<file path="src/rtl/div_unit.sv">
// 32-bit signed/unsigned restoring divider with one quotient bit per cycle; result 34 edges after start (2 for a zero divisor).
// No backpressure: the EX stage holds start_i until ready_o, then drops it to release the result.
module div_unit (
    input  logic        clk,
    input  logic        rst,
    input  logic        signed_div_i,
    input  logic [31:0] opdata1_i,
    input  logic [31:0] opdata2_i,
    input  logic        start_i,
    input  logic        annul_i,
    output logic [63:0] result_o,
    output logic        ready_o,
    output logic        busy_o
);

    localparam logic [1:0] S_FREE   = 2'd0;
    localparam logic [1:0] S_BYZERO = 2'd1;
    localparam logic [1:0] S_ON     = 2'd2;
    localparam logic [1:0] S_END    = 2'd3;

    logic [1:0]  state;
    logic [5:0]  cnt;
    logic [64:0] working;
    logic [31:0] divisor;
    logic        neg_quo;
    logic        neg_rem;

    logic [31:0] abs_op1;
    logic [31:0] abs_op2;
    logic [32:0] trial;
    logic [31:0] quo_fix;
    logic [31:0] rem_fix;

    assign abs_op1 = (signed_div_i && opdata1_i[31]) ? (~opdata1_i + 32'd1) : opdata1_i;
    assign abs_op2 = (signed_div_i && opdata2_i[31]) ? (~opdata2_i + 32'd1) : opdata2_i;

    // Bit 32 of the trial is the borrow: set means the divisor did not fit.
    assign trial   = {1'b0, working[63:32]} - {1'b0, divisor};
    assign quo_fix = neg_quo ? (~working[31:0] + 32'd1) : working[31:0];
    assign rem_fix = neg_rem ? (~working[64:33] + 32'd1) : working[64:33];

    always_ff @(posedge clk or negedge rst) begin
        if (!rst) begin
            state    <= S_FREE;
            cnt      <= 6'd0;
            working  <= 65'd0;
            divisor  <= 32'd0;
            neg_quo  <= 1'b0;
            neg_rem  <= 1'b0;
            result_o <= 64'd0;
            ready_o  <= 1'b0;
            busy_o   <= 1'b0;
        end else begin
            case (state)
                S_FREE: begin
                    if (start_i && !annul_i) begin
                        busy_o <= 1'b1;
                        if (opdata2_i == 32'd0) begin
                            state <= S_BYZERO;
                        end else begin
                            state   <= S_ON;
                            cnt     <= 6'd0;
                            // Dividend sits one bit up so the first trial already sees its MSB.
                            working <= {32'd0, abs_op1, 1'b0};
                            divisor <= abs_op2;
                            neg_quo <= signed_div_i && (opdata1_i[31] ^ opdata2_i[31]);
                            neg_rem <= signed_div_i && opdata1_i[31];
                        end
                    end
                end
                S_BYZERO: begin
                    working <= 65'd0;
                    state   <= S_END;
                end
                S_ON: begin
                    if (annul_i) begin
                        state    <= S_FREE;
                        cnt      <= 6'd0;
                        working  <= 65'd0;
                        result_o <= 64'd0;
                        ready_o  <= 1'b0;
                        busy_o   <= 1'b0;
                    end else if (cnt != 6'd32) begin
                        if (!trial[32]) begin
                            working <= {trial[31:0], working[31:0], 1'b1};
                        end else begin
                            working <= {working[63:0], 1'b0};
                        end
                        cnt <= cnt + 6'd1;
                    end else begin
                        // Signs are restored in place; END presents {remainder, quotient}.
                        working <= {rem_fix, 1'b0, quo_fix};
                        cnt     <= 6'd0;
                        state   <= S_END;
                    end
                end
                S_END: begin
                    if (start_i) begin
                        result_o <= {working[64:33], working[31:0]};
                        ready_o  <= 1'b1;
                    end else begin
                        result_o <= 64'd0;
                        ready_o  <= 1'b0;
                        busy_o   <= 1'b0;
                        state    <= S_FREE;
                    end
                end
                default: begin
                    state  <= S_FREE;
                    busy_o <= 1'b0;
                end
            endcase
        end
    end

endmodule

</file>
<file path="config.mk">
export PLATFORM = asap7
export DESIGN_NAME = div_unit
export DESIGN_NICKNAME = d
export VERILOG_FILES = /design/src/rtl/div_unit.sv
export SDC_FILE = /design/constraint.sdc
export NUM_CORES = 1
export LEC_CHECK = 0
export BUFFER_PORTS_ARGS = -buffer_cell BUFx2_ASAP7_75t_R
export CORE_AREA = 1 1 14.6 24.8
export CORNER = TC
export DETAILED_ROUTE_END_ITERATION = 8
export DIE_AREA = 0 0 15.6 25.8
export PLACE_DENSITY = 0.86
export REMOVE_ABC_BUFFERS = 1
export SLEW_MARGIN = 20
export SYNTH_ARGS = -nofsm -noshare
export SYNTH_HDL_FRONTEND = slang
export SYNTH_SLANG_ARGS = --single-unit
</file>
<file path="constraint.sdc">
# times in ps, capacitances in fF
create_clock -name clk -period 915 [get_ports clk]
set_input_delay 183 -clock clk [delete_from_list [all_inputs] [get_ports clk]]
set_output_delay 183 -clock clk [all_outputs]
set_load 1 [all_outputs]
</file>
# [After elaboration in Yosys (flattened, before gate mapping)]
# Cells that the tools add are included.
[totals] out_inout_bits=66 input_bits=69 word_cells=83 regBits=173
[classes] add_sub_neg=6 bitwise=6 mux=30 reduce_logical=19 eq_ne=11
[op_table] cell="$mux W65" n=5
[op_table] cell="$pmux W65 S3" n=1
[op_table] cell="$add A32 B1 Y32 const B" n=4
[op_table] cell="$mux W32" n=4
[op_table] cell="$mux W64" n=2
[op_table] cell="$not A32 Y32" n=4
[op_table] cell="$pmux W64 S2" n=1
[op_table] cell="$sub A32 B32 Y33" n=1
[op_table] cell="$logic_not A32 Y1" n=1
[op_table] cell="$mux W6" n=4
[op_table] cell="$pmux W6 S2" n=1
[op_table] cell="$reduce_and A3 Y1" n=4
[op_table] cell="$reduce_and A4 Y1" n=3
[op_table] cell="$mux W2" n=5
[op_table] cell="$ne A2 B2 Y1 const B" n=4
[op_table] cell="$ne A4 B4 Y1 const B" n=2
[op_table] cell="$pmux W2 S4" n=1
[op_table] cell="$add A6 B1 Y6 const B" n=1
[op_table] cell="$ne A6 B6 Y1 const B" n=1
[op_table] cell="$reduce_bool A3 Y1" n=2
[op_table] cell="$eq A2 B2 Y1 const B" n=2
[op_table] cell="$logic_and A1 B1 Y1" n=4
[op_table] cell="$mux W1" n=4
[op_table] cell="$reduce_bool A2 Y1" n=2
[op_table] cell="9 further kinds" n=9

# [Longest topological paths before layout]
[depth] word_depth=6 mapped_depth=15 mapped_depth_nobuf=13

# [Worst setup path before layout]
# OpenSTA, ideal clock, no wires.
[synth_timing] path_kind="in2reg" from="in opdata2_i[4]" to="reg divisor[31]" setup_time_ps=25.3 required_time_ps=889.7 path_buffers=1 setup_slack_ps=301.7 stages=11 t_arrival_ps=588.0 path_cell_list="OR5x1 OR4x1 OR3x1 OR5x1 BUFx3 OR4x1 OR5x1 OR3x1 NAND2x1 AOI21x1 AOI21x1"
[synth_via] elab_chain_len=3 word_cells_on_any_way=6 cone_classes="1 x add/sub; 1 x mux; 2 x bitwise; 2 x reduce/logical"
[synth_lines] item="start: declaration" line_no="8" source="input logic [31:0] opdata2_i,"
[synth_lines] item="$not A32 Y32 / $logic_not A32 Y1 (equally long branches)" line_no="35, 58"
[synth_lines] item="$add A32 B1 Y32 / $not A1 Y1 (equally long branches)"
[synth_lines] item="$mux W32 / $reduce_and A3 Y1 (equally long branches)"
[synth_lines] item="end signal: assignment" line_no="65" source="divisor <= abs_op2;"
[synth_lines] item="end: declaration" line_no="24" source="logic [31:0] divisor;"
# Parallel ways exist; a longest one is shown, timed or not.
# A chain may end at the register's enable or synchronous reset.

# [Worst setup path in the final report]
[layout_timing] from="in opdata2_i[3]" to="reg working[37]"
[layout_via] elab_chain_len=3
[layout_lines] item="$logic_not A32 Y1" line_no="58" source="if (opdata2_i == 32'd0) begin"
[layout_lines] item="$ne A2 B2 Y1 (no source line)"
[layout_lines] item="$reduce_and A4 Y1 (no source line)"
[layout_lines] item="end signal: assignment" line_no="64" source="working <= {32'd0, abs_op1, 1'b0};"
[layout_lines] item="end signal: assignment" line_no="85" source="working <= {trial[31:0], working[31:0], 1'b1};"
[layout_lines] item="end signal: assignment" line_no="87" source="working <= {working[63:0], 1'b0};"
[layout_lines] item="end: declaration" line_no="23" source="logic [64:0] working;"
# Every way passes these cells.

==> flow_metrics.tcl <==
set metrics [dict create \
    status "finished clean" \
    setup_tns_ps 0 \
    vias_per_cell 8.09 \
    clkSlewWorstSetupHoldPaths_ps 15 \
    crit_path_start_kind "input pin" \
    ys_seq_area_share_pct 32.1 \
    drc_errors 0 \
    worstPathRequired_ps 969 \
    nFillCells 1690 \
    clock_skew_ps 11.5 \
    critPathMaxStageDelay_ps 76 \
    die_w_um 15.6 \
    dp_hpwl_um 3660 \
    finalHoldViolCount 0 \
    wl_um 4940 \
    path_buf_inv 2 \
    cp_cell_sequence "BUFx2 -> OR5x1 -> OR4x1 -> OR3x1 -> OR5x1 -> OR3x2 -> NAND2x2 -> AO21x1 -> BUFx3 -> AO21x1 -> OA21x2 -> AO21x1" \
    vias 15779 \
    num_io_pins 135 \
    area_growth_pct 11.2 \
    regToRegSetupSlack_ps 288 \
    cts_tree "built" \
    maxSlewViolCount 0 \
    power_density_nw_per_um2 6480 \
    yosys_warnings 1 \
    tightestPinTransition_ps 238 \
    worstPathArrival_ps 730 \
    cp.depth 12 \
    cts_setup_buffers 0 \
    clock-sinks 173 \
    grtUsagem2_pct 26.5 \
    avgSynthCellArea_um2 0.133 \
    timing.slew.headroom_pct 25.6 \
    rsz0062_at_grt "no" \
    cts_resized 0 \
    numPortBuffers 134 \
    cts-root-buf "BUFx8" \
    track_usage_pct 14.7 \
    std_cell_rows 87 \
    grt_pass1_vias 14689 \
    path_delay_family "simple AND/OR/NAND/NOR gates" \
    die-area_um2 402 \
    drive_gt1_share_pct 35.5 \
    grt_pass1_wl_um 7520 \
    crit_top_cell "AO21x1" \
    cp-end-kind "flop" \
    grtUsagem3_pct 34.8 \
    place_inst 1917 \
    wl_per_cell_um 2.53 \
    h-tree-depth 4 \
    max_freq_ghz 1.48 \
    cpMaxStageDelayCell "AO21x1" \
    drt_iter0_markers 404 \
    leakage_nw 171 \
    final.min_clock_period_ps 675 \
    syn_area_um2 204 \
    maxCapViolCount 0 \
    grt_util_m4_pct 3.15 \
    initial_core_util_pct 64.2 \
    core_um2 318 \
    setup_viol 0 \
    drt_first_pass_iters 4 \
    layout.cells.non_filler 1950 \
    whs_path_depth 1 \
    drtAntennaViolNets 0 \
    hp-class "reg -> reg" \
    peakVddDrop_v 0.00238 \
    postLayoutSetupSlackWorst_ps 240 \
    ys_types 44 \
    yosys_register_bits 173 \
    cts_buffers 17 \
    fin_total_pwr_mw 1.47 \
    clk_path_buf_depth 2 \
    place_congestion 0.626 \
    fp.dieH_um 25.8 \
    overflow 0 \
    reg2reg_depth 12 \
    min_period_over_period_pct 73.8 \
    gr-max-usage-layer "M3" \
    synthFlopType "DFFASRHQNx1" \
    place_ws_ps 172 \
    final_util_pct 71.4 \
    cts_hold_buf 0 \
    crit_fanout 16 \
    async_flop_share_pct 100 \
    clk_latency_ps 86 \
    grt_max_degree 105 \
    n_antenna_cell 0 \
    syn_inst 1541 \
    crit_type "in -> reg" \
    finalNetCount 1833 \
]
==> path summary, 6_finish.rpt <==
| check | startpoint | endpoint |
|---|---|---|
| worst max-delay path | opdata2_i[3] | working[37]$_DFFE_PN0P_ |
| worst min-delay path | result_o[63]$_DFFE_PN0P_ | result_o[63]$_DFFE_PN0P_ |
| worst max register to register | working[33]$_DFFE_PN0P_ | working[62]$_DFFE_PN0P_ |
| worst min register to register | result_o[63]$_DFFE_PN0P_ | result_o[63]$_DFFE_PN0P_ |
| max in group asynchronous | rst | working[25]$_DFFE_PN0P_ |
| min in group asynchronous | rst | divisor[24]$_DFFE_PN0P_ |
==> cells in the mapped netlist, types with 4 or more instances <==
cell type	n	share of area, %
AND2x2	98	4.2
AND3x1	51	2.2
AND4x1	28	1.4
AND5x1	11	0.63
AO211x2	4	0.46
AO21x1	125	5.4
AO221x1	21	1.5
AO22x1	24	1.5
AO32x1	28	1.6
AOI211x1	4	0.34
AOI21x1	22	1.3
AOI22x1	5	0.36
BUFx2	110	3.9
BUFx3	6	0.26
DFFASRHQNx1	173	32
INVx1	163	3.5
MAJx2	20	1.3
NAND2x1	112	4.8
NAND3x1	5	0.39
NOR2x1	17	0.73
NOR3x1	4	0.31
OA211x2	21	1.2
OA21x2	116	5.8
OA222x2	8	0.69
OAI21x1	24	1.4
OAI22x1	73	5.2
OR2x2	26	1.1
OR3x1	53	2.3
OR4x1	19	0.95
OR5x1	8	0.46
XNOR2x2	102	8.0
XOR2x2	39	3.1
==> worst reg2reg max path, stage by stage, from the launching register on <==
cell	delay, ps
DFFASRHQNx1	92
INVx1	36
FAx1	40
INVx1	17
MAJx2	31
MAJx2	33
AO21x1	36
AOI211x1	54
NOR3x1	39
OR3x1	106
NAND2x1	66
OR2x2	35
AO32x1	23
==> routing by layer <==
metal  wire [um]  vias to the layer above
M2          1290                     8642
M7             6                        -
M4           526                      202
M5           290                        4
M3          2820                     1246
M6             7                        2
M1             -                     5683
==> cells in the final DEF (no fill, tap or decap), types with 26 or more instances in the layout <==
master       instances
DFFASRHQNx1        173
TIEHIx1            173
INVx1              163
BUFx2              134
AO21x1             125
OA21x2             116
NAND2x1            112
XNOR2x2            102
AND2x2              98
OAI22x1             73
OR3x1               53
AND3x1              51
XOR2x2              39
AND4x1              28
AO32x1              28
OR2x2               26
==> stage by stage <==
| stage | hold slack [ps] | area, um^2 |
|---|---|---|
| floorplan | 54.8 | 203 |
| global placement | 56.7 | 219 |
| detailed placement | 57.4 | 219 |
| CTS | 57.1 | 227 |
| global route | 58.2 | 227 |
| finish | 56.9 | 227 |
==> layout make-up <==
type,instances,area (um^2),area share (%)
clock buffers,20,5.79,2.55
clock inverters,12,1.66,0.731
inverters,163,7.13,3.14
multi-input cells,1088,123,54.1
flip-flops and latches,173,65.6,28.9
well taps,174,5.07,2.23
tie cells,173,7.57,3.33
repair buffers,147,11.5,5.05
==> registers in the layout (all words and copies together) (netlist names) <==
name	count
cnt	6
neg_quo	1
busy_o	1
result_o	64
state	2
ready_o	1
divisor	32
neg_rem	1
working	65
==> cell families after synthesis <==
family	Yosys count	share of synthesized area, %
compound gates	492	28.2
simple gates	434	19.5
buf+inv	279	7.67
flops	173	32.1
xor+xnor	141	11.1
fa+ha+maj	21	1.38
other cells	1	0.0214
==> power by group <==
group	internal, mW	switching [mW]
combinational	0.400	0.380
clock	0.142	0.105
sequential	0.292	0.155
(Power assumes the default switching activity.)
